--- src/rtl/load_store_unit_if.sv ---
// Word-addressed 64-bit data-memory port between the load/store unit (master)
// and data memory (slave): request/ready handshake with byte strobes.
interface load_store_unit_if #(
  parameter int ADDR_W = 8
);
  logic              mem_req;
  logic              mem_we;
  logic [ADDR_W-1:0] mem_addr;
  logic [63:0]       mem_wdata;
  logic [7:0]        mem_wmask;
  logic              mem_ready;
  logic [63:0]       mem_rdata;

  modport master (
    output mem_req, mem_we, mem_addr, mem_wdata, mem_wmask,
    input  mem_ready, mem_rdata
  );

  modport slave (
    input  mem_req, mem_we, mem_addr, mem_wdata, mem_wmask,
    output mem_ready, mem_rdata
  );
endinterface

--- src/rtl/load_store_unit.sv ---
// Memory-stage load/store initiator: issues one outstanding access at a time,
// stalls the pipeline while it waits, and produces the MEM/WB register contents.
module load_store_unit #(
  parameter int ADDR_W  = 8,
  parameter int TIMEOUT = 15
) (
  input  logic              clk,
  input  logic              reset,
  input  logic              exmem_valid,
  input  logic              exmem_read,
  input  logic              exmem_write,
  input  logic [63:0]       exmem_addr,
  input  logic [63:0]       exmem_wdata,
  input  logic [1:0]        exmem_size,
  input  logic              exmem_unsigned,
  input  logic [4:0]        exmem_rd,
  output logic              stall,
  load_store_unit_if.master mem,
  output logic              memwb_valid,
  output logic [63:0]       memwb_readdata,
  output logic [4:0]        memwb_rd,
  output logic              fault,
  output logic [1:0]        fault_cause
);

  localparam int CNT_W = $clog2(TIMEOUT + 1);

  typedef enum logic {IDLE, WAIT} state_t;

  function automatic logic [2:0] align_mask(input logic [1:0] sz);
    case (sz)
      2'd0:    return 3'b000;
      2'd1:    return 3'b001;
      2'd2:    return 3'b011;
      default: return 3'b111;
    endcase
  endfunction

  function automatic logic [7:0] lane_mask(input logic [1:0] sz);
    case (sz)
      2'd0:    return 8'h01;
      2'd1:    return 8'h03;
      2'd2:    return 8'h0F;
      default: return 8'hFF;
    endcase
  endfunction

  function automatic logic [63:0] load_extend(input logic [63:0] w, input logic [1:0] sz,
                                              input logic uns);
    case (sz)
      2'd0:    return uns ? {56'd0, w[7:0]}  : {{56{w[7]}}, w[7:0]};
      2'd1:    return uns ? {48'd0, w[15:0]} : {{48{w[15]}}, w[15:0]};
      2'd2:    return uns ? {32'd0, w[31:0]} : {{32{w[31]}}, w[31:0]};
      default: return w;
    endcase
  endfunction

  state_t             state_q, state_d;
  logic               req_q, we_q, load_q, uns_q;
  logic [ADDR_W-1:0]  addr_q;
  logic [63:0]        wdata_q;
  logic [7:0]         wmask_q;
  logic [2:0]         off_q;
  logic [1:0]         size_q;
  logic [4:0]         rd_q;
  logic [CNT_W-1:0]   cnt_q;

  logic               memwb_valid_q, fault_q;
  logic [63:0]        readdata_q;
  logic [4:0]         memwb_rd_q;
  logic [1:0]         cause_q;

  logic mem_op, illegal, misalign, accept, done_ok, timeout_hit;
  logic unused_addr_hi;

  assign unused_addr_hi = ^exmem_addr[63:ADDR_W+3];

  always_comb begin
    mem_op      = exmem_valid && (exmem_read || exmem_write);
    illegal     = exmem_valid && exmem_read && exmem_write;
    misalign    = |(exmem_addr[2:0] & align_mask(exmem_size));
    accept      = (state_q == IDLE) && mem_op && !illegal && !misalign;
    done_ok     = (state_q == WAIT) && mem.mem_ready;
    // Ready arriving in the last allowed cycle takes priority over the timeout.
    timeout_hit = (state_q == WAIT) && !mem.mem_ready && (cnt_q == CNT_W'(TIMEOUT - 1));
  end

  always_ff @(posedge clk) begin
    if (reset) state_q <= IDLE;
    else       state_q <= state_d;
  end

  always_comb begin
    state_d = state_q;
    case (state_q)
      IDLE:    if (accept) state_d = WAIT;
      WAIT:    if (done_ok || timeout_hit) state_d = IDLE;
      default: state_d = IDLE;
    endcase
  end

  always_comb begin
    stall = 1'b0;
    case (state_q)
      IDLE:    stall = accept;
      WAIT:    stall = !done_ok && !timeout_hit;
      default: stall = 1'b0;
    endcase
  end

  // Request register: captured on accept, held stable for the whole WAIT.
  always_ff @(posedge clk) begin
    if (reset) begin
      req_q   <= 1'b0;
      we_q    <= 1'b0;
      addr_q  <= '0;
      wdata_q <= '0;
      wmask_q <= '0;
      off_q   <= '0;
      size_q  <= '0;
      uns_q   <= 1'b0;
      load_q  <= 1'b0;
      rd_q    <= '0;
      cnt_q   <= '0;
    end else if (accept) begin
      req_q   <= 1'b1;
      we_q    <= exmem_write;
      addr_q  <= exmem_addr[ADDR_W+2:3];
      wdata_q <= exmem_wdata << {exmem_addr[2:0], 3'b000};
      wmask_q <= exmem_write ? (lane_mask(exmem_size) << exmem_addr[2:0]) : 8'h00;
      off_q   <= exmem_addr[2:0];
      size_q  <= exmem_size;
      uns_q   <= exmem_unsigned;
      load_q  <= exmem_read;
      rd_q    <= exmem_rd;
      cnt_q   <= '0;
    end else if (done_ok || timeout_hit) begin
      req_q   <= 1'b0;
    end else if (state_q == WAIT) begin
      cnt_q   <= cnt_q + CNT_W'(1);
    end
  end

  // MEM/WB register: one-cycle pulse per retired instruction, zero otherwise.
  always_ff @(posedge clk) begin
    if (reset) begin
      memwb_valid_q <= 1'b0;
      readdata_q    <= '0;
      memwb_rd_q    <= '0;
      fault_q       <= 1'b0;
      cause_q       <= '0;
    end else begin
      memwb_valid_q <= 1'b0;
      readdata_q    <= '0;
      memwb_rd_q    <= '0;
      fault_q       <= 1'b0;
      cause_q       <= '0;
      if ((state_q == IDLE) && exmem_valid && !accept) begin
        memwb_valid_q <= 1'b1;
        memwb_rd_q    <= exmem_rd;
        if (illegal) begin
          fault_q <= 1'b1;
          cause_q <= 2'd2;
        end else if (mem_op) begin
          fault_q <= 1'b1;
          cause_q <= 2'd1;
        end
      end else if (done_ok) begin
        memwb_valid_q <= 1'b1;
        memwb_rd_q    <= rd_q;
        readdata_q    <= load_q ?
                         load_extend(mem.mem_rdata >> {off_q, 3'b000}, size_q, uns_q) : 64'd0;
      end else if (timeout_hit) begin
        memwb_valid_q <= 1'b1;
        memwb_rd_q    <= rd_q;
        fault_q       <= 1'b1;
        cause_q       <= 2'd3;
      end
    end
  end

  assign mem.mem_req     = req_q;
  assign mem.mem_we      = we_q;
  assign mem.mem_addr    = addr_q;
  assign mem.mem_wdata   = wdata_q;
  assign mem.mem_wmask   = wmask_q;

  assign memwb_valid    = memwb_valid_q;
  assign memwb_readdata = readdata_q;
  assign memwb_rd       = memwb_rd_q;
  assign fault          = fault_q;
  assign fault_cause    = cause_q;

endmodule

--- src/flat_wrapper.sv ---
// flat-port wrapper written by rule: the top's interface ports become plain ports
module load_store_unit_flat 
#(
  parameter int ADDR_W  = 8,
  parameter int TIMEOUT = 15
)
  (clk, reset, exmem_valid, exmem_read, exmem_write, exmem_addr, exmem_wdata, exmem_size, exmem_unsigned, exmem_rd, stall, memwb_valid, memwb_readdata, memwb_rd, fault, fault_cause, mem_mem_req, mem_mem_we, mem_mem_addr, mem_mem_wdata, mem_mem_wmask, mem_mem_ready, mem_mem_rdata);
  load_store_unit_if #(.ADDR_W(ADDR_W)) mem_i ();
  input  logic clk;
  input  logic reset;
  input  logic exmem_valid;
  input  logic exmem_read;
  input  logic exmem_write;
  input  logic [63:0] exmem_addr;
  input  logic [63:0] exmem_wdata;
  input  logic [1:0] exmem_size;
  input  logic exmem_unsigned;
  input  logic [4:0] exmem_rd;
  output logic stall;
  output logic memwb_valid;
  output logic [63:0] memwb_readdata;
  output logic [4:0] memwb_rd;
  output logic fault;
  output logic [1:0] fault_cause;
  output wire logic [$bits(mem_i.mem_req)-1:0] mem_mem_req;
  output wire logic [$bits(mem_i.mem_we)-1:0] mem_mem_we;
  output wire logic [$bits(mem_i.mem_addr)-1:0] mem_mem_addr;
  output wire logic [$bits(mem_i.mem_wdata)-1:0] mem_mem_wdata;
  output wire logic [$bits(mem_i.mem_wmask)-1:0] mem_mem_wmask;
  input wire logic [$bits(mem_i.mem_ready)-1:0] mem_mem_ready;
  input wire logic [$bits(mem_i.mem_rdata)-1:0] mem_mem_rdata;
  assign mem_mem_req = mem_i.mem_req;
  assign mem_mem_we = mem_i.mem_we;
  assign mem_mem_addr = mem_i.mem_addr;
  assign mem_mem_wdata = mem_i.mem_wdata;
  assign mem_mem_wmask = mem_i.mem_wmask;
  assign mem_i.mem_ready = mem_mem_ready;
  assign mem_i.mem_rdata = mem_mem_rdata;
  load_store_unit #(.ADDR_W(ADDR_W), .TIMEOUT(TIMEOUT)) u_core (.clk(clk), .reset(reset), .exmem_valid(exmem_valid), .exmem_read(exmem_read), .exmem_write(exmem_write), .exmem_addr(exmem_addr), .exmem_wdata(exmem_wdata), .exmem_size(exmem_size), .exmem_unsigned(exmem_unsigned), .exmem_rd(exmem_rd), .stall(stall), .mem(mem_i), .memwb_valid(memwb_valid), .memwb_readdata(memwb_readdata), .memwb_rd(memwb_rd), .fault(fault), .fault_cause(fault_cause));
endmodule
--- config.mk ---
export PLATFORM = asap7
export DESIGN_NAME = load_store_unit_flat
export DESIGN_NICKNAME = d
export VERILOG_FILES = /design/src/rtl/load_store_unit_if.sv /design/src/rtl/load_store_unit.sv /design/src/flat_wrapper.sv
export SDC_FILE = /design/constraint.sdc
export NUM_CORES = 1
export LEC_CHECK = 0
export BUFFER_PORTS_ARGS = -buffer_cell BUFx3_ASAP7_75t_R
export CORE_MARGIN = 1
export CORE_UTILIZATION = 40
export CORNER = TC
export CTS_BUF_LIST = BUFx8_ASAP7_75t_R
export CTS_CLUSTER_DIAMETER = 25
export DETAILED_ROUTE_END_ITERATION = 6
export GPL_ROUTABILITY_DRIVEN = 1
export PLACE_DENSITY = 0.76
export SYNTH_ARGS = -nofsm -noshare
export SYNTH_HDL_FRONTEND = slang
export SYNTH_SLANG_ARGS = --single-unit
--- constraint.sdc ---
# times in ps, capacitances in fF
create_clock -name clk -period 431 [get_ports clk]
set_clock_uncertainty 20 [all_clocks]
set_input_delay 43.1 -clock clk [delete_from_list [all_inputs] [get_ports clk]]
set_output_delay 43.1 -clock clk [all_outputs]
set_load 3 [all_outputs]
--- asap7_excerpts/config.mk ---
# Excerpt of asap7/config.mk
# The design's config.mk overrides what is set with ?=.
export DONT_USE_CELLS          = *x1p*_ASAP7* *xp*_ASAP7*
export DONT_USE_CELLS          += SDF* ICG*
export PLACE_DENSITY ?= 0.60
export MIN_ROUTING_LAYER       ?= M2
export MIN_CLK_ROUTING_LAYER   ?= M4
export MAX_ROUTING_LAYER       ?= M7
--- asap7_excerpts/tech.lef ---
# Excerpt of asap7/lef/asap7_tech_1x_201209.lef
LAYER M1
  TYPE ROUTING ;
  DIRECTION VERTICAL ;
  PITCH 0.036 ;
  WIDTH 0.018 ;
END M1
LAYER M2
  TYPE ROUTING ;
  DIRECTION HORIZONTAL ;
  WIDTH 0.018 ;
  PITCH 0.045 0.036 ;
END M2
LAYER M3
  TYPE ROUTING ;
  DIRECTION VERTICAL ;
  PITCH 0.036 ;
  WIDTH 0.018 ;
END M3
LAYER M4
  TYPE ROUTING ;
  DIRECTION HORIZONTAL ;
  PITCH 0.048 ;
  WIDTH 0.024 ;
END M4
LAYER M5
  TYPE ROUTING ;
  DIRECTION VERTICAL ;
  PITCH 0.048 ;
  WIDTH 0.024 ;
END M5
LAYER M6
  TYPE ROUTING ;
  DIRECTION HORIZONTAL ;
  PITCH 0.064 ;
  WIDTH 0.032 ;
END M6
LAYER M7
  TYPE ROUTING ;
  DIRECTION VERTICAL ;
  PITCH 0.064 ;
  WIDTH 0.032 ;
  TYPE ROUTING ;
  DIRECTION VERTICAL ;
END M7
# Excerpt of asap7/lef/asap7sc7p5t_28_R_1x_220121a.lef
SITE asap7sc7p5t
  CLASS CORE ;
  SIZE 0.054 BY 0.270 ;
END asap7sc7p5t
--- asap7_excerpts/setRC.tcl ---
# Excerpt of asap7/setRC.tcl
# kohm/um and fF/um, for estimates until the routed wires are extracted.
set_layer_rc -layer M2 -resistance 4.62311E-02 -capacitance 1.84542E-01
set_layer_rc -layer M3 -resistance 3.63251E-02 -capacitance 1.53955E-01
set_layer_rc -layer M4 -resistance 2.03083E-02 -capacitance 1.89434E-01
set_layer_rc -layer M5 -resistance 1.93005E-02 -capacitance 1.71593E-01
set_layer_rc -layer M6 -resistance 1.18619E-02 -capacitance 1.76146E-01
set_layer_rc -layer M7 -resistance 1.25311E-02 -capacitance 1.47030E-01
set_wire_rc -signal -resistance 3.23151E-02 -capacitance 1.73323E-01
set_wire_rc -clock -resistance 5.13971E-02 -capacitance 1.44549E-01
--- asap7_excerpts/cells.lib ---
/* An excerpt, not the whole library; the values are those that the flow read. Cells: for some kinds
   of gate, the type with the most total area after synthesis of the first run. Some cells of the
   worst setup path after layout of the first run are included. Some of that path's arcs have their
   delay table, in full. Of an arc's conditions, only those that set its delay on the path are kept.
   Units and nominal conditions, the same in each file, are given once. Other cells, attributes and
   tables are omitted. */
/* asap7/lib/NLDM/asap7sc7p5t_AO_RVT_TT_nldm_211120.lib.gz */
library (asap7sc7p5t_AO_RVT_TT_nldm_211120) {
  delay_model : table_lookup;
  capacitive_load_unit (1,ff);
  leakage_power_unit : "1pW";
  time_unit : "1ps";
  voltage_unit : "1V";
  nom_temperature : 25;
  nom_voltage : 0.7;
  operating_conditions (PVT_0P7V_25C) {
    process : 1;
    temperature : 25;
    voltage : 0.7;
  }
  lu_table_template (delay_template_7x7_x1) {
    variable_1 : input_net_transition;
    variable_2 : total_output_net_capacitance;
  }
  cell (AO21x1_ASAP7_75t_R) {
    area : 0.08748;
    leakage_power () {
      value : 121.333;
    }
    pin (Y) {
      direction : output;
      function : "(A1 * A2) + (B)";
    }
    pin (A1) {
      direction : input;
      capacitance : 0.556025;
    }
    pin (A2) {
      direction : input;
      capacitance : 0.57002;
    }
    pin (B) {
      direction : input;
      capacitance : 0.570737;
    }
  }
  cell (AOI211x1_ASAP7_75t_R) {
    area : 0.17496;
    pin (Y) {
      direction : output;
      function : "(!A1 * !B * !C) + (!A2 * !B * !C)";
      timing () {
        related_pin : "C";
        timing_sense : negative_unate;
        timing_type : combinational;
        when : "(!A1 * A2 * !B)";
        cell_rise (delay_template_7x7_x1) {
          index_1 ("5, 10, 20, 40, 80, 160, 320");
          index_2 ("0.72, 1.44, 2.88, 5.76, 11.52, 23.04, 46.08");
          values ( \
            "12.1539, 16.4397, 24.8735, 41.5885, 74.89, 141.411, 274.395", \
            "13.4373, 17.7843, 26.2581, 42.9843, 76.292, 142.801, 275.801", \
            "16.3941, 20.7176, 29.0592, 45.8509, 79.2065, 145.745, 278.644", \
            "20.5905, 26.1883, 35.379, 52.1181, 85.2493, 151.682, 284.537", \
            "26.3562, 33.3653, 45.5311, 64.6842, 97.8609, 164.115, 296.706", \
            "33.6844, 43.0534, 58.83, 83.6866, 122.851, 188.276, 321.733", \
            "43.1172, 55.4571, 75.9974, 108.692, 159.638, 238.019, 371.806" \
          );
        }
      }
    }
    pin (A1) {
      direction : input;
      capacitance : 0.821352;
    }
    pin (A2) {
      direction : input;
      capacitance : 0.905058;
    }
    pin (B) {
      direction : input;
      capacitance : 0.880672;
    }
    pin (C) {
      direction : input;
      capacitance : 0.96419;
    }
  }
}
/* asap7/lib/NLDM/asap7sc7p5t_INVBUF_RVT_TT_nldm_220122.lib.gz */
library (asap7sc7p5t_INVBUF_RVT_TT_nldm_211120) {
  lu_table_template (delay_template_7x7_x1) {
    variable_1 : input_net_transition;
    variable_2 : total_output_net_capacitance;
  }
  cell (BUFx2_ASAP7_75t_R) {
    area : 0.0729;
    leakage_power () {
      value : 136.426;
    }
    pin (Y) {
      direction : output;
      function : "A";
    }
    pin (A) {
      direction : input;
      capacitance : 0.534279;
    }
  }
  cell (BUFx3_ASAP7_75t_R) {
    area : 0.08748;
    pin (Y) {
      direction : output;
      function : "A";
      timing () {
        related_pin : "A";
        timing_sense : positive_unate;
        timing_type : combinational;
        cell_rise (delay_template_7x7_x1) {
          index_1 ("5, 10, 20, 40, 80, 160, 320");
          index_2 ("1.44, 2.88, 5.76, 11.52, 23.04, 46.08, 92.16");
          values ( \
            "15.3359, 17.743, 21.9643, 29.8402, 45.2127, 75.7325, 136.685", \
            "17.108, 19.5031, 23.7218, 31.6066, 46.9681, 77.5072, 138.462", \
            "20.3993, 22.7706, 26.961, 34.7612, 50.1283, 80.6707, 141.619", \
            "25.6271, 28.069, 32.3295, 40.228, 55.5787, 85.9752, 146.954", \
            "32.6833, 35.2581, 39.5581, 47.4627, 62.842, 93.3083, 154.336", \
            "41.9449, 44.8229, 49.3642, 57.2867, 72.6131, 103.187, 164.469", \
            "53.6869, 56.99, 62.0785, 70.2437, 85.4655, 115.86, 176.886" \
          );
        }
      }
    }
    pin (A) {
      direction : input;
      capacitance : 0.62959;
    }
  }
  cell (INVx1_ASAP7_75t_R) {
    area : 0.04374;
    leakage_power () {
      value : 51.1588;
    }
    pin (Y) {
      direction : output;
      function : "!A";
    }
    pin (A) {
      direction : input;
      capacitance : 0.619928;
    }
  }
}
/* asap7/lib/NLDM/asap7sc7p5t_OA_RVT_TT_nldm_211120.lib.gz */
library (asap7sc7p5t_OA_RVT_TT_nldm_211120) {
  cell (OA211x2_ASAP7_75t_R) {
    area : 0.11664;
    leakage_power () {
      value : 158.446;
    }
    pin (Y) {
      direction : output;
      function : "(A1 * B * C) + (A2 * B * C)";
    }
    pin (A1) {
      direction : input;
      capacitance : 0.488092;
    }
    pin (A2) {
      direction : input;
      capacitance : 0.516908;
    }
    pin (B) {
      direction : input;
      capacitance : 0.393812;
    }
    pin (C) {
      direction : input;
      capacitance : 0.404454;
    }
  }
}
/* asap7/lib/NLDM/asap7sc7p5t_SEQ_RVT_TT_nldm_220123.lib */
library (asap7sc7p5t_SEQ_RVT_TT_nldm_220123) {
  cell (DFFHQNx1_ASAP7_75t_R) {
    area : 0.2916;
    leakage_power () {
      value : 229.737;
    }
    pin (QN) {
      direction : output;
      function : "IQN";
    }
    pin (CLK) {
      direction : input;
      capacitance : 0.474736;
    }
    pin (D) {
      direction : input;
      capacitance : 0.558822;
    }
    ff (IQN,IQNN) {
      clocked_on : "CLK";
      next_state : "!D";
    }
  }
}
# [After elaboration in Yosys (flattened, before gate mapping)]
# Cells that the tools add are included.
[word_totals] elab_cells=88 ff_bits=172 inputBits=206 output_inout_bits=156
[op_classes] muxes=30 n_eq_ne=5 shift=3 n_bitwise=5 add_sub_neg=1 reduce_logical=27
[ops] operator="64-bit two-way mux" count=3
[ops] operator="64-bit one-hot mux with 3 select lines" count=1
[ops] operator="64-bit by 6-bit left shift with 64-bit output" count=1
[ops] operator="64-bit by 6-bit right shift with 64-bit output" count=1
[ops] operator="8-bit two-way mux" count=3
[ops] operator="8-bit one-hot mux with 3 select lines" count=1
[ops] operator="5-bit two-way mux" count=3
[ops] operator="1-bit logical AND" count=12
[ops] operator="1-bit two-way mux" count=12
[ops] operator="3-bit one-hot mux with 3 select lines" count=1
[ops] operator="2-bit two-way mux" count=4
[ops] operator="8-bit by 3-bit left shift with 8-bit output" count=1
[ops] operator="1-bit zero test" count=6
[ops] operator="4-bit by 1-bit adder with 4-bit output, second input constant" count=1
[ops] operator="2-bit by 1-bit equality test with 1-bit output, second input constant" count=2
[ops] operator="2-bit equality test, second input constant" count=2
[ops] operator="4-bit equality test, second input constant" count=1
[ops] operator="2-bit zero test" count=2
[ops] operator="1-bit NOT" count=4
[ops] operator="1-bit one-hot mux with 2 select lines" count=2
[ops] operator="4-bit OR reduction" count=1
[ops] operator="3-bit bitwise AND" count=1
[ops] operator="3-bit OR reduction" count=1
[ops] operator="1-bit logical OR" count=2
[ops] operator="other kinds (3)" count=3

# [Longest topological paths before layout]
# Gate-level depths: netlist of the first run.
[depth] depth_word=10 depth_mapped=9 mapped_depth_nobuf=5

# [Worst setup path after synthesis of the first run]
# No wires, ideal clock.
[synth_timing] path_kind="register to register" from="reg u_core.off_q[1]" to="reg u_core.readdata_q[61] (netlist: u_core.memwb_readdata[61])" setup_time_ps=20.0 arrival_time_ps=265.3 path_stages_with_launch=9 period_less_slack_ps=305.3 path_slack_ps=125.7 required_ps=391.0 n_path_buf=3 cell_sequence="DFFHQNx1 -> BUFx6f -> INVx3 -> AO21x1 -> AO211x2 -> AND5x2 -> BUFx6f -> BUFx12f -> OA31x2"
[synth_via] elab_chain_cells=3 elab_cells_between_ends=5 cone_classes="shift (1); mux (4)"
[synth_lines] element="start, declared" line="load_store_unit.sv:63" text="logic [2:0] off_q;"
[synth_lines] element="start signal, assigned" line="load_store_unit.sv:131" text="off_q <= exmem_addr[2:0];"
[synth_lines] element="64-bit by 6-bit right shift with 64-bit output (*)" line="load_store_unit.sv:172" text="load_extend(mem.mem_rdata >> {off_q, 3'b000}, size_q, uns_q) : 64'd0;"
[synth_lines] element="64-bit two-way mux, on equally long branches" line="load_store_unit.sv:53, load_store_unit.sv:51, load_store_unit.sv:52"
[synth_lines] element="64-bit one-hot mux with 3 select lines (*)" line="load_store_unit.sv:50" text="case (sz)"
[synth_lines] element="end signal, assigned" line="load_store_unit.sv:171" text="readdata_q <= load_q ?"
[synth_lines] element="end, declared" line="load_store_unit.sv:69" text="logic [63:0] readdata_q;"
# Mark *: on every way between the ends. The rest lies on a longest branch, timed or not.
# A chain may end at the register's enable or synchronous reset.

# [Worst setup path after layout of the first run]
[layout_timing] from="reg u_core.state_q" to="out stall"
[layout_via] elab_chain_cells=5 elab_cells_between_ends=11 cone_classes="mux (1); bitwise (1); reduce/logical (9)"
[layout_lines] element="start, declared" line="load_store_unit.sv:58" text="state_t state_q, state_d;"
[layout_lines] element="start signal, assigned" line="load_store_unit.sv:90" text="else state_q <= state_d;"
[layout_lines] element="1-bit logical AND / 1-bit NOT (equally long branches)" line="load_store_unit.sv:85, load_store_unit.sv:82, load_store_unit.sv:104"
[layout_lines] element="1-bit logical AND, on equally long branches" line="load_store_unit.sv:85, load_store_unit.sv:82"
[layout_lines] element="1-bit zero test / 1-bit logical AND (equally long branches)" line="load_store_unit.sv:106, load_store_unit.sv:82"
[layout_lines] element="1-bit logical AND, on equally long branches" line="load_store_unit.sv:106, load_store_unit.sv:82"
[layout_lines] element="1-bit one-hot mux with 2 select lines (*)" line="load_store_unit.sv:104" text="case (state_q)"
[layout_lines] element="end, declared" line="flat_wrapper.sv:19" text="output logic stall;"
# Marks and branches as above.

# [The excerpt's cells in the synthesized netlist of the first run]
[synth_cell_usage] cell="DFFHQNx1" count=172 total_area_um2=50.155
[synth_cell_usage] cell="OA211x2" count=153 total_area_um2=17.846
[synth_cell_usage] cell="INVx1" count=230 total_area_um2=10.060
[synth_cell_usage] cell="BUFx2" count=121 total_area_um2=8.821
[synth_cell_usage] cell="AO21x1" count=98 total_area_um2=8.573
[synth_cell_usage] cell="AOI211x1" count=45 total_area_um2=7.873
[synth_cell_usage] cell="BUFx3" count=13 total_area_um2=1.137
[synth_cell_usage] cell="types not in the excerpt (28)" count=541 total_area_um2=61.790
[synth_cell_usage] cell="all cells" count=1373 total_area_um2=166.256

# [Cell delays on the worst setup path of the routed design of the first run]
# With extracted wires. A load is pins plus wire; the timer also models wire resistance, so a delay can differ from the table's value at that load.
[layout_launch] path_kind="register to output" launch_clk_at_ps=67.7
[layout_path_arcs] cell="DFFHQNx1" arc="CLK->QN" edge_in_out="rise->rise" wire_delay_in_ps=0.0 in_slew_ps=21.3 load_cap_fF=4.28 cell_delay_ps=71.4
[layout_path_arcs] cell="INVx1" arc="A->Y" edge_in_out="rise->fall" wire_delay_in_ps=0.4 in_slew_ps=50.4 load_cap_fF=2.41 cell_delay_ps=24.2
[layout_path_arcs] cell="AOI211x1" arc="C->Y" edge_in_out="fall->rise" wire_delay_in_ps=0.3 in_slew_ps=28.3 load_cap_fF=6.18 cell_delay_ps=50.6
[layout_path_arcs] cell="AND2x2" arc="B->Y" edge_in_out="rise->rise" wire_delay_in_ps=0.8 in_slew_ps=90.6 load_cap_fF=12.66 cell_delay_ps=60.2
[layout_path_arcs] cell="AO21x1" arc="B->Y" edge_in_out="rise->rise" wire_delay_in_ps=2.0 in_slew_ps=64.7 load_cap_fF=1.62 cell_delay_ps=30.0
[layout_path_arcs] cell="BUFx3" arc="A->Y" edge_in_out="rise->rise" wire_delay_in_ps=0.1 in_slew_ps=19.0 load_cap_fF=3.14 cell_delay_ps=22.7
[layout_path_end] arrival_time_ps=330.8 required_ps=367.9 path_slack_ps=37.1

==> metrics.json, run 1 <==
{
  "cts.htree.levels": {"value": 4},
  "drt-wirelength-per-cell": {"value": 2.557, "unit": "um"},
  "io_pins": {"value": 362},
  "cap_viol_max_count": {"value": 0},
  "synth_cells": {"value": 1373},
  "post-layout-total-power": {"value": 1.211, "unit": "mW"},
  "synthesis.area_per_instance": {"value": 0.1211, "unit": "um2"},
  "grt_remaining_overflow": {"value": 0},
  "yosys_register_bits": {"value": 172},
  "static-leakage-power": {"value": 189.0, "unit": "nW"},
  "pin_count_of_the_biggest_net_entering_global_routing": {"value": 95},
  "grt_setup_unrepaired": {"value": "false"},
  "hpwlAfterDp": {"value": 3490, "unit": "um"},
  "via_count": {"value": 14040},
  "startpoint_type": {"value": "flop"},
  "power-per-cell-area": {"value": 6010, "unit": "nW/um2"},
  "share_clk_of_total_power": {"value": 31.0, "unit": "%"},
  "detailedRoute.firstPassIterationCount": {"value": 4},
  "grt_pass1_vias": {"value": 12940},
  "cp_max_fo": {"value": 18},
  "switching_share": {"value": 33.44, "unit": "%"},
  "worst_hold_slack": {"value": 7.585, "unit": "ps"},
  "grt_pass1_wl": {"value": 7016, "unit": "um"},
  "viasPerCell": {"value": 7.656},
  "drt-total-wl": {"value": 4690, "unit": "um"},
  "run_status": {"value": "complete, no violations"},
  "worstPathCellList": {"value": "INVx1, AOI211x1, AND2x2, AO21x1, BUFx3"},
  "power.combinational.fraction": {"value": 28.1, "unit": "%"},
  "place_area": {"value": 189.9, "unit": "um2"},
  "min_period_over_period": {"value": 91.39, "unit": "%"},
  "seq_area_frac_synth": {"value": 30.17, "unit": "%"},
  "finalWeightedCongestion": {"value": 0.5921},
  "number_of_sinks_driven_by_the_clock_tree": {"value": 172},
  "final_period_minus_worst_setup_slack": {"value": 393.9, "unit": "ps"},
  "flow.area_growth_from_synthesis": {"value": 21.22, "unit": "%"},
  "yosys_warnings": {"value": 1},
  "synth.top_cells.by_count": {"value": "INVx1, DFFHQNx1, OA211x2"},
  "ys_top_cells_by_area": {"value": "DFFHQNx1, OA211x2, OA31x2, INVx1, BUFx2"},
  "post-synth-top-area-fraction": {"value": 30.17, "unit": "%"},
  "critPathKind": {"value": "reg2out"},
  "track_usage": {"value": 11.07, "unit": "%"},
  "slew_violations": {"value": 0},
  "io_buffers": {"value": 308},
  "seq_power_share": {"value": 41.0, "unit": "%"},
  "cts_resized": {"value": 0},
  "max_stage_delay": {"value": 71, "unit": "ps"},
  "fp.dieArea": {"value": 501.2, "unit": "um2"},
  "syn_nets": {"value": 1579},
  "synthArstFlopShare": {"value": 0, "unit": "%"},
  "clock-root-buffer": {"value": "BUFx8"},
  "initial_utilization": {"value": 40.33, "unit": "%"},
  "placed_cells_incl_taps": {"value": 1724},
  "worst-path-buf-inv": {"value": 2},
  "drc_violations_left": {"value": 0},
  "worst_skew_pair.late_latency": {"value": 68, "unit": "ps"},
  "post-synth-top-area-cell": {"value": "DFFHQNx1"},
  "detail-route-antenna-nets": {"value": 0},
  "path_clk_slew": {"value": 21, "unit": "ps"},
  "hold_viol": {"value": 0},
  "post-synth-top-count-cell": {"value": "INVx1"},
  "chip_height": {"value": 22.39, "unit": "um"},
  "final_design_area_no_fill": {"value": 201.5, "unit": "um2"},
  "num_rows": {"value": 75},
  "syn-cell-area": {"value": 166.3, "unit": "um2"},
  "drt_iter0_markers": {"value": 362},
  "cts.repair_timing.setup_buffer_count": {"value": 0},
  "floorplan.die.width": {"value": 22.39, "unit": "um"},
  "layout-drive-gt1-share": {"value": 48.22, "unit": "%"},
  "fmaxAchievable": {"value": 2539, "unit": "MHz"},
  "timing.critical_path.slowest_stage_cell": {"value": "DFFHQNx1"},
  "tightest_slew": {"value": 186.3, "unit": "ps"},
  "tritoncts": {"value": "built"},
  "instances_no_fill": {"value": 1834},
  "ir_drop": {"value": 2.519, "unit": "mV"},
  "final-setup-viol-count": {"value": 0},
  "intPower": {"value": 806.0, "unit": "uW"},
  "totalNegativeSetupSlack": {"value": 0, "unit": "ps"},
  "synth_ff_type": {"value": "DFFHQNx1"},
  "holdBufCountCts": {"value": 77},
  "worst-endpoint-arrival": {"value": 331, "unit": "ps"},
  "crit_family": {"value": "compound AO/OA/AOI/OAI gates"},
  "clockBufferDepth": {"value": 2},
  "p_sw": {"value": 405.0, "unit": "uW"},
  "class_of_the_tightest_hold_or_removal_check": {"value": "in2reg"},
  "critical_path_required": {"value": 368, "unit": "ps"},
  "max-slew-margin-rel": {"value": 41.78, "unit": "%"},
  "core_area": {"value": 412.3, "unit": "um2"},
  "endpoint_kind": {"value": "primary output"},
  "cts-buffers-inserted": {"value": 17},
  "nets": {"value": 1877},
  "diodes": {"value": 0},
  "post_synth_num_cell_types": {"value": 35}
}
==> layout by cell type (no fill, tap or decap), types with 3 or more instances in the layout <==
cell type,Yosys,layout
NAND2x1,81,81
AO21x1,98,98
INVx4,0,3
OAI22x1,7,7
OA21x2,45,45
BUFx2,121,78
NOR2x1,22,22
BUFx3,13,334
AND3x1,31,31
OR3x1,32,32
AO211x2,5,5
AO221x1,13,13
INVx6,0,3
AND2x2,86,86
DFFHQNx1,172,170
OAI21x1,8,8
INVx1,230,227
AOI211x1,45,45
OR2x2,11,11
OA31x2,49,49
BUFx8,0,17
INVx2,1,5
AOI21x1,58,58
AND4x1,4,4
OA211x2,153,153
AO32x1,57,57
AO22x1,15,15
BUFx6f,3,7
==> worst reg2reg max path, delay by kind of cell, from the launching register on <==
family,cells,stage delay [ps]
AO/OA/AOI/OAI,4,173
buffers and inverters,2,91
flip-flops,1,74
==> path summary, 6_finish.rpt <==
| check | end | slack (ps) | depth (start not counted) | start |
|---|---|---|---|---|
| max | stall | 37 | 5 | u_core.state_q |
| min | u_core.memwb_valid | 8 | 4 | exmem_valid |
| max reg2reg | u_core.memwb_readdata[19] | 60 | 6 | u_core.off_q[0] |
| min reg2reg | u_core.mem.mem_wdata[23] | 32 | 1 | u_core.mem.mem_wdata[23] |
==> layer usage <==
metal	track usage (%)	vias to the layer above	routed length, um
M4	5.554	184	631
M1	-	5404	-
M3	23.11	1031	2361
M7	0	-	0
M6	0	0	0
M5	3.336	2	189
M2	21.95	7420	1507
==> state kept, by name, summed over array words and instances (netlist names), 2 cells and up <==
signal	flops
u_core.off_q	3
u_core.size_q	2
u_core.mem.mem_wdata	64
u_core.mem.mem_wmask	8
u_core.memwb_rd	5
u_core.memwb_readdata	64
u_core.fault_cause	2
u_core.cnt_q	4
u_core.mem.mem_addr	8
u_core.rd_q	5
==> per-stage QoR <==
| step | util (%) | worst slack (ps) |
|---|---|---|
| final | 48.89 | 37.12 |
| after global routing | 48.89 | 18.31 |
| after CTS | 48.87 | 32.50 |
| after detailed placement | 46.07 | 59.24 |
| after global placement | 46.07 | 61.19 |
| after floorplan | - | 125.7 |
==> power groups by stage <==
stage | Sequential, mW | Combinational [mW] | Clock, mW
after floorplan | 0.514 | 0.248 | 0
after global placement | 0.516 | 0.322 | 0
after detailed placement | 0.516 | 0.325 | 0
after CTS | 0.496 | 0.339 | 0.379
after global routing | 0.496 | 0.354 | 0.394
final | 0.496 | 0.340 | 0.375
==> layout make-up <==
cell class | count | area [um2]
Clock inverter | 15 | 2.974
Multi-Input combinational cell | 829 | 94.87
Clock buffer | 17 | 2.974
Inverter | 232 | 10.24
Timing Repair Buffer | 419 | 35.93
Tap cell | 150 | 4.374
Sequential cell | 172 | 50.18
Fill cell | 2022 | 210.7
==> cells by family (layout without fill, tap and decap cells) <==
family	after synthesis	in the layout	synth area share, %
DFF	172	172	30.17
buffers and inverters	372	683	12.77
AOI/OAI and AO/OA	555	555	42.31
and+or+nand+nor	272	272	14.56
xor gates and xnor gates	2	2	0.1929
(Power assumes the default switching activity.)
==> inputs of run 2 (changes only) <==
--- a/config.mk
+++ b/config.mk
@@ -6,11 +6,11 @@
 export NUM_CORES = 1
 export LEC_CHECK = 0
 export BUFFER_PORTS_ARGS = -buffer_cell BUFx3_ASAP7_75t_R
+export CORE_ASPECT_RATIO = 1.75
 export CORE_MARGIN = 1
 export CORE_UTILIZATION = 40
 export CORNER = TC
 export CTS_BUF_LIST = BUFx8_ASAP7_75t_R
-export CTS_CLUSTER_DIAMETER = 25
 export DETAILED_ROUTE_END_ITERATION = 6
 export GPL_ROUTABILITY_DRIVEN = 1
 export PLACE_DENSITY = 0.76
==> constraint.sdc (replaced) <==
# times in ps, capacitances in fF
create_clock -name clk -period 440 [get_ports clk]
set_clock_uncertainty 20 [all_clocks]
set_input_delay 44 -clock clk [delete_from_list [all_inputs] [get_ports clk]]
set_output_delay 44 -clock clk [all_outputs]
set_load 3 [all_outputs]
==> metrics.json, run 2 (synthesized netlist as in run 1, its figures left out) <==
{
  "drt_iter0_markers": {"value": 361, "change": "-0.28%"},
  "tritoncts": {"value": "built"},
  "worst-endpoint-arrival": {"value": 433, "unit": "ps", "change": "+103 ps"},
  "via_count": {"value": 14150, "change": "+0.75%"},
  "hpwlAfterDp": {"value": 3763, "unit": "um", "change": "+7.8%"},
  "nets": {"value": 1856, "change": "-1.1%"},
  "slew_violations": {"value": 0, "change": "unchanged"},
  "intPower": {"value": 782.3, "unit": "uW", "change": "-2.9%"},
  "power-per-cell-area": {"value": 5807, "unit": "nW/um2", "change": "-3.4%"},
  "finalWeightedCongestion": {"value": 0.6070, "change": "+2.5%"},
  "flow.area_growth_from_synthesis": {"value": 20.62, "unit": "%"},
  "setup_slack_on_the_worst_flop_to_flop_path": {"value": 39, "unit": "ps", "change": "-21 ps"},
  "max_stage_delay": {"value": 97, "unit": "ps", "change": "+26 ps"},
  "layout_setup_ws": {"value": 39.12, "unit": "ps", "change": "+2.002 ps"},
  "grt_pass1_wl": {"value": 7181, "unit": "um", "change": "+2.4%"},
  "track_usage": {"value": 11.41, "unit": "%", "change": "+0.34 points"},
  "cts_resized": {"value": 0, "change": "unchanged"},
  "initial_utilization": {"value": 40.56, "unit": "%", "change": "+0.23 points"},
  "filler_cell_count": {"value": 2032, "change": "+0.49%"},
  "io_pins": {"value": 362, "change": "unchanged"},
  "grt_setup_unrepaired": {"value": "false"},
  "detail-route-antenna-nets": {"value": 0, "change": "unchanged"},
  "share_clk_of_total_power": {"value": 29.4, "unit": "%", "change": "-1.6 points"},
  "startpoint_type": {"value": "flop"},
  "drt-total-wl": {"value": 4885, "unit": "um", "change": "+4.2%"},
  "critical_path_required": {"value": 473, "unit": "ps", "change": "+105 ps"},
  "tightest_slew": {"value": 228.0, "unit": "ps", "change": "+41.73 ps"},
  "cap_viol_max_count": {"value": 0, "change": "unchanged"},
  "worstPathCellList": {"value": "INVx2, BUFx6f, OA211x2, AOI211x1, OA21x2, OA31x2"},
  "core_area": {"value": 409.9, "unit": "um2", "change": "-0.56%"},
  "run_status": {"value": "complete, no violations"},
  "num_rows": {"value": 99, "change": "+32%"},
  "drt-wirelength-per-cell": {"value": 2.625, "unit": "um", "change": "+2.6%"},
  "cp_max_fo": {"value": 50, "change": "+32"},
  "ir_drop": {"value": 2.360, "unit": "mV", "change": "-6.3%"},
  "endpoint_kind": {"value": "flop"},
  "route.m3.wl": {"value": 2518, "unit": "um", "change": "+6.6%"},
  "postLayoutCoreUtil": {"value": 48.92, "unit": "%", "change": "about the same"},
  "diodes": {"value": 0, "change": "unchanged"},
  "detailedRoute.firstPassIterationCount": {"value": 4, "change": "unchanged"},
  "drc_violations_left": {"value": 0, "change": "unchanged"},
  "cts.htree.levels": {"value": 4, "change": "unchanged"},
  "drt-m2-wl": {"value": 1408, "unit": "um", "change": "-6.6%"},
  "p_sw": {"value": 382.1, "unit": "uW", "change": "-5.7%"},
  "pin_count_of_the_biggest_net_entering_global_routing": {"value": 94, "change": "-1.1%"},
  "switching_share": {"value": 32.81, "unit": "%", "change": "-0.63 points"},
  "path_clk_slew": {"value": 20, "unit": "ps", "change": "-2 ps"},
  "io_buffers": {"value": 308, "change": "unchanged"},
  "grt_pass1_vias": {"value": 13100, "change": "+1.3%"},
  "class_of_the_tightest_hold_or_removal_check": {"value": "in2reg"},
  "m4_length": {"value": 613, "unit": "um", "change": "-2.9%"},
  "fmaxAchievable": {"value": 2495, "unit": "MHz"},
  "timing.critical_path.slowest_stage_cell": {"value": "DFFHQNx2"},
  "min_period_over_period": {"value": 91.11, "unit": "%"},
  "final-setup-viol-count": {"value": 0, "change": "unchanged"},
  "static-leakage-power": {"value": 187.5, "unit": "nW", "change": "-0.82%"},
  "totalNegativeSetupSlack": {"value": 0, "unit": "ps", "change": "unchanged"},
  "layout-drive-gt1-share": {"value": 47.50, "unit": "%", "change": "-0.71 points"},
  "fp.dieArea": {"value": 504.4, "unit": "um2", "change": "+0.64%"},
  "worst_skew_pair.late_latency": {"value": 66, "unit": "ps", "change": "-2 ps"},
  "clock-root-buffer": {"value": "BUFx8"},
  "layout_commonest_cell": {"value": "BUFx3"},
  "critPathKind": {"value": "reg2reg"},
  "grt_remaining_overflow": {"value": 0, "change": "unchanged"},
  "floorplan.die.width": {"value": 17.41, "unit": "um", "change": "-22%"},
  "layout_common_cells": {"value": "BUFx3, INVx1, DFFHQNx1"},
  "chip_height": {"value": 28.97, "unit": "um", "change": "+29%"},
  "detailedPlace.worstSlack": {"value": 51.61, "unit": "ps", "change": "-7.637 ps"},
  "viasPerCell": {"value": 7.602, "change": "-0.71%"},
  "number_of_sinks_driven_by_the_clock_tree": {"value": 172, "change": "unchanged"},
  "max-slew-margin-rel": {"value": 28.74, "unit": "%", "change": "-13 points"},
  "cts-buffers-inserted": {"value": 17, "change": "unchanged"},
  "clockBufferDepth": {"value": 2, "change": "unchanged"},
  "power.combinational.fraction": {"value": 28.8, "unit": "%", "change": "+0.7 points"},
  "hold_viol": {"value": 0, "change": "unchanged"},
  "final_period_minus_worst_setup_slack": {"value": 400.9, "unit": "ps"},
  "post-layout-total-power": {"value": 1.165, "unit": "mW", "change": "-3.9%"},
  "seq_power_share": {"value": 41.8, "unit": "%", "change": "+0.8 points"}
}
## run 2: through the flow
stage / hold slack (ps) / cell area (um2) / instances
finish: 2.369 / 200.5 / 1861
global route: 0.3257 / 200.5 / 1861
CTS: 0.2964 / 199.9 / 1852
detailed placement: 32.77 / 191.4 / 1770
global placement: 32.02 / 191.4 / 1770
floorplan: 30.47 / 166.3 / 1373
## run 2: metal layers
| metal | vias up | global-route usage, % | share of wire, % |
|---|---|---|---|
| M1 | 5362 | - | - |
| M2 | 7563 | 20.23 | 29 |
| M3 | 1021 | 24.93 | 52 |
| M4 | 190 | 4.896 | 13 |
| M5 | 7 | 5.383 | 6.9 |
| M6 | 4 | 0 | 0.020 |
| M7 | - | 0.1227 | 0.10 |
## run 2: layout make-up
class                   count  area (um2)  area share, %
flip-flops and latches    172       50.18          25.03
clock inverters            15       1.837         0.9161
clock buffers              17       2.974          1.483
multi-input cells         829       94.87          47.31
well taps                 198       5.774          2.879
inverters                 232       10.24          5.104
repair buffers            398       34.66          17.28
## run 2: power groups by stage
stage                     sequential [mW]  combinational, mW  clock (mW)
after detailed placement            0.506              0.323           0
final                               0.487              0.335       0.342
after CTS                           0.488              0.332       0.345
after floorplan                     0.504              0.243           0
after global placement              0.506              0.321           0
after global routing                0.487              0.347       0.358
## run 2: worst paths after layout
| check | startpoint | end | depth (start not counted) |
|---|---|---|---|
| max reg2reg | u_core.off_q[0] | u_core.memwb_readdata[21] | 6 |
| min | reset | u_core.memwb_valid | 3 |
| max | u_core.off_q[0] | u_core.memwb_readdata[21] | 6 |
| min reg2reg | u_core.mem.mem_wdata[25] | u_core.mem.mem_wdata[25] | 1 |
## run 2: critical path, delay by kind of cell, from the launching register on
family                 cells  cell delay (ps)
buffers and inverters      2               82
DFF                        1               97
AOI/OAI and AO/OA          4              158
## run 2: timing repair
item                      4_1_cts  5_1_grt
hold buffers                   50        9
hold endpoints to repair       53        9
setup buffers                   0        0
==> inputs of run 3 (changes only) <==
--- a/config.mk
+++ b/config.mk
@@ -5,7 +5,7 @@
 export SDC_FILE = /design/constraint.sdc
 export NUM_CORES = 1
 export LEC_CHECK = 0
-export BUFFER_PORTS_ARGS = -buffer_cell BUFx3_ASAP7_75t_R
+export BUFFER_PORTS_ARGS = -buffer_cell BUFx2_ASAP7_75t_R
 export CORE_ASPECT_RATIO = 1.75
 export CORE_MARGIN = 1
 export CORE_UTILIZATION = 40
==> metrics.json, run 3 (synthesized netlist as in run 1, its figures left out) <==
{
  "run_status": {"value": "complete, no violations"},
  "power-per-cell-area": {"value": 5953, "unit": "nW/um2", "change": "+2.5%"},
  "slew_violations": {"value": 0, "change": "unchanged"},
  "max_stage_delay": {"value": 73, "unit": "ps", "change": "-25 ps"},
  "pin_count_of_the_biggest_net_entering_global_routing": {"value": 94, "change": "unchanged"},
  "cts-buffers-inserted": {"value": 17, "change": "unchanged"},
  "io_pins": {"value": 362, "change": "unchanged"},
  "postLayoutCoreUtil": {"value": 47.66, "unit": "%", "change": "-1.3 points"},
  "ir_drop": {"value": 2.339, "unit": "mV", "change": "-0.90%"},
  "worstHoldStart": {"value": "exmem_wdata[23]"},
  "static-leakage-power": {"value": 172.3, "unit": "nW", "change": "-8.1%"},
  "setup_slack_on_the_worst_flop_to_flop_path": {"value": 57, "unit": "ps", "change": "+18 ps"},
  "hpwlAfterDp": {"value": 3749, "unit": "um", "change": "-0.38%"},
  "ff2ff_path_depth": {"value": 6, "change": "unchanged"},
  "detail-route-antenna-nets": {"value": 0, "change": "unchanged"},
  "timing.hold.worst_endpoint": {"value": "u_core.mem.mem_wdata[31]"},
  "number_of_sinks_driven_by_the_clock_tree": {"value": 172, "change": "unchanged"},
  "tightest_slew": {"value": 181.9, "unit": "ps", "change": "-46.17 ps"},
  "path_clk_slew": {"value": 25, "unit": "ps", "change": "+5 ps"},
  "final-setup-viol-count": {"value": 0, "change": "unchanged"},
  "drt-total-wl": {"value": 4844, "unit": "um", "change": "-0.84%"},
  "cts.htree.levels": {"value": 4, "change": "unchanged"},
  "min_period_over_period": {"value": 89.39, "unit": "%", "change": "-1.7 points"},
  "critPathKind": {"value": "reg2out"},
  "cp_max_fo": {"value": 16, "change": "-68%"},
  "cts_resized": {"value": 0, "change": "unchanged"},
  "io_buffers": {"value": 308, "change": "unchanged"},
  "worst-endpoint-arrival": {"value": 329, "unit": "ps", "change": "-104 ps"},
  "totalNegativeSetupSlack": {"value": 0, "unit": "ps", "change": "unchanged"},
  "hold_viol": {"value": 0, "change": "unchanged"},
  "worst_r2r_endpoint": {"value": "u_core.memwb_readdata[35]"},
  "worst-path-buf-inv": {"value": 3, "change": "+1"},
  "flow.area_growth_from_synthesis": {"value": 17.51, "unit": "%"},
  "filler_cell_count": {"value": 1996, "change": "-1.8%"},
  "chip_height": {"value": 28.97, "unit": "um", "change": "unchanged"},
  "layout-drive-gt1-share": {"value": 47.09, "unit": "%", "change": "-0.41 points"},
  "nets": {"value": 1843, "change": "-0.70%"},
  "detailedRoute.firstPassIterationCount": {"value": 4, "change": "unchanged"},
  "num_rows": {"value": 99, "change": "unchanged"},
  "class_of_the_tightest_hold_or_removal_check": {"value": "in2reg"},
  "via_count": {"value": 13980, "change": "-1.2%"},
  "fp.dieArea": {"value": 504.4, "unit": "um2", "change": "unchanged"},
  "cell_count_of_the_worst_hold_path": {"value": 4, "change": "+1"},
  "drc_violations_left": {"value": 0, "change": "unchanged"},
  "fmaxAchievable": {"value": 2543, "unit": "MHz", "change": "+1.9%"},
  "floorplan.die.width": {"value": 17.41, "unit": "um", "change": "unchanged"},
  "grt_pass1_vias": {"value": 12790, "change": "-2.4%"},
  "worstPathCellList": {"value": "INVx1, AOI211x1, AND2x2, BUFx3, AO21x1, BUFx2"},
  "layout_commonest_cell": {"value": "BUFx2"},
  "grt_setup_unrepaired": {"value": "false"},
  "m4_length": {"value": 616, "unit": "um", "change": "+0.49%"},
  "maxUsedRoutingLayer": {"value": "M7"},
  "worst_skew_pair.late_latency": {"value": 68, "unit": "ps", "change": "about the same"},
  "critical_path_required": {"value": 376, "unit": "ps", "change": "-97 ps"},
  "timing.critical_path.slowest_stage_cell": {"value": "DFFHQNx1"},
  "diodes": {"value": 0, "change": "unchanged"},
  "clock-root-buffer": {"value": "BUFx8"},
  "finalWeightedCongestion": {"value": 0.5889, "change": "-3.0%"},
  "core_area": {"value": 409.9, "unit": "um2", "change": "unchanged"},
  "max-slew-margin-rel": {"value": 43.17, "unit": "%", "change": "+14 points"},
  "cap_viol_max_count": {"value": 0, "change": "unchanged"},
  "drt-wirelength-per-cell": {"value": 2.621, "unit": "um", "change": "-0.14%"},
  "crit_family": {"value": "buffers and inverters"},
  "layout_common_cells": {"value": "BUFx2, INVx1, DFFHQNx1"},
  "viasPerCell": {"value": 7.564, "change": "-0.50%"},
  "final_period_minus_worst_setup_slack": {"value": 393.3, "unit": "ps", "change": "-7.566 ps"},
  "grt_pass1_wl": {"value": 7061, "unit": "um", "change": "-1.7%"},
  "grt_remaining_overflow": {"value": 0, "change": "unchanged"},
  "startpoint_of_the_most_critical_register_to_register_path": {"value": "u_core.off_q[1]"},
  "startpoint_type": {"value": "flop"},
  "drt_iter0_markers": {"value": 373, "change": "+3.3%"},
  "endpoint_kind": {"value": "primary output"},
  "clockBufferDepth": {"value": 2, "change": "unchanged"},
  "route.m3.wl": {"value": 2540, "unit": "um", "change": "+0.87%"},
  "tritoncts": {"value": "built"},
  "drt-m2-wl": {"value": 1369, "unit": "um", "change": "-2.8%"},
  "track_usage": {"value": 11.25, "unit": "%", "change": "-0.16 points"},
  "initial_utilization": {"value": 40.56, "unit": "%", "change": "unchanged"}
}
## run 3: cell count changes in the layout (fill, tap and decap cells not counted), sizes merged
cell and change:
INV -2, BUF -11
## run 3: worst reg2reg max path: cells and delay by family (launching register included)
kind	cells	stage delay (ps)
flops	1	81
buf+inv	2	83
compound gates	4	187
## run 3: metal layers
metal	global-route usage, %	vias up
M1	-	5336
M2	19.66	7412
M3	24.99	1040
M4	4.880	178
M5	5.003	8
M6	0	4
M7	0.1227	-
## run 3: through the flow
step	power, mW	instances	hold slack [ps]	worst slack (ps)	instance area (um2)
2_1_floorplan	0.7471	1373	30.47	134.7	166.3
3_3_place_gp	0.8122	1774	32.42	74.72	187.2
3_5_place_dp	0.8151	1774	32.78	72.77	187.2
4_1_cts	1.164	1841	0.4430	42.48	194.9
5_1_grt	1.192	1848	0.2057	29.76	195.4
6_report	1.163	1848	3.060	46.69	195.4
## run 3: area by class of cell
type | count | area (um2) | share of cell area (%)
clock inverter | 13 | 1.750 | 0.8955
clock buffer | 19 | 3.324 | 1.701
inverter | 232 | 10.24 | 5.239
timing repair buffer | 385 | 29.23 | 14.96
multi-input combinational | 829 | 94.87 | 48.56
sequential | 172 | 50.18 | 25.69
tap | 198 | 5.774 | 2.955
## run 3: worst max-delay path by stage
stage,start,endpoint,cells past startpoint
after floorplan,u_core.off_q[1],u_core.memwb_readdata[61],8
after global placement,exmem_write,u_core.memwb_rd[0],7
after detailed placement,exmem_write,u_core.memwb_rd[1],7
after CTS,u_core.state_q,stall,6
after global routing,u_core.state_q,stall,6
final,u_core.state_q,stall,6
## run 3: report_power, final
part | total (mW) | internal (mW) | switching [mW]
Combinational | 0.319 | 0.138 | 0.181
Sequential | 0.486 | 0.480 | 0.00616
Clock | 0.358 | 0.164 | 0.193
## run 3: what timing repair did
action | in CTS | in global routing
setup buffers | 0 | 0
hold buffers | 35 | 7
hold endpoints to repair | 36 | 6
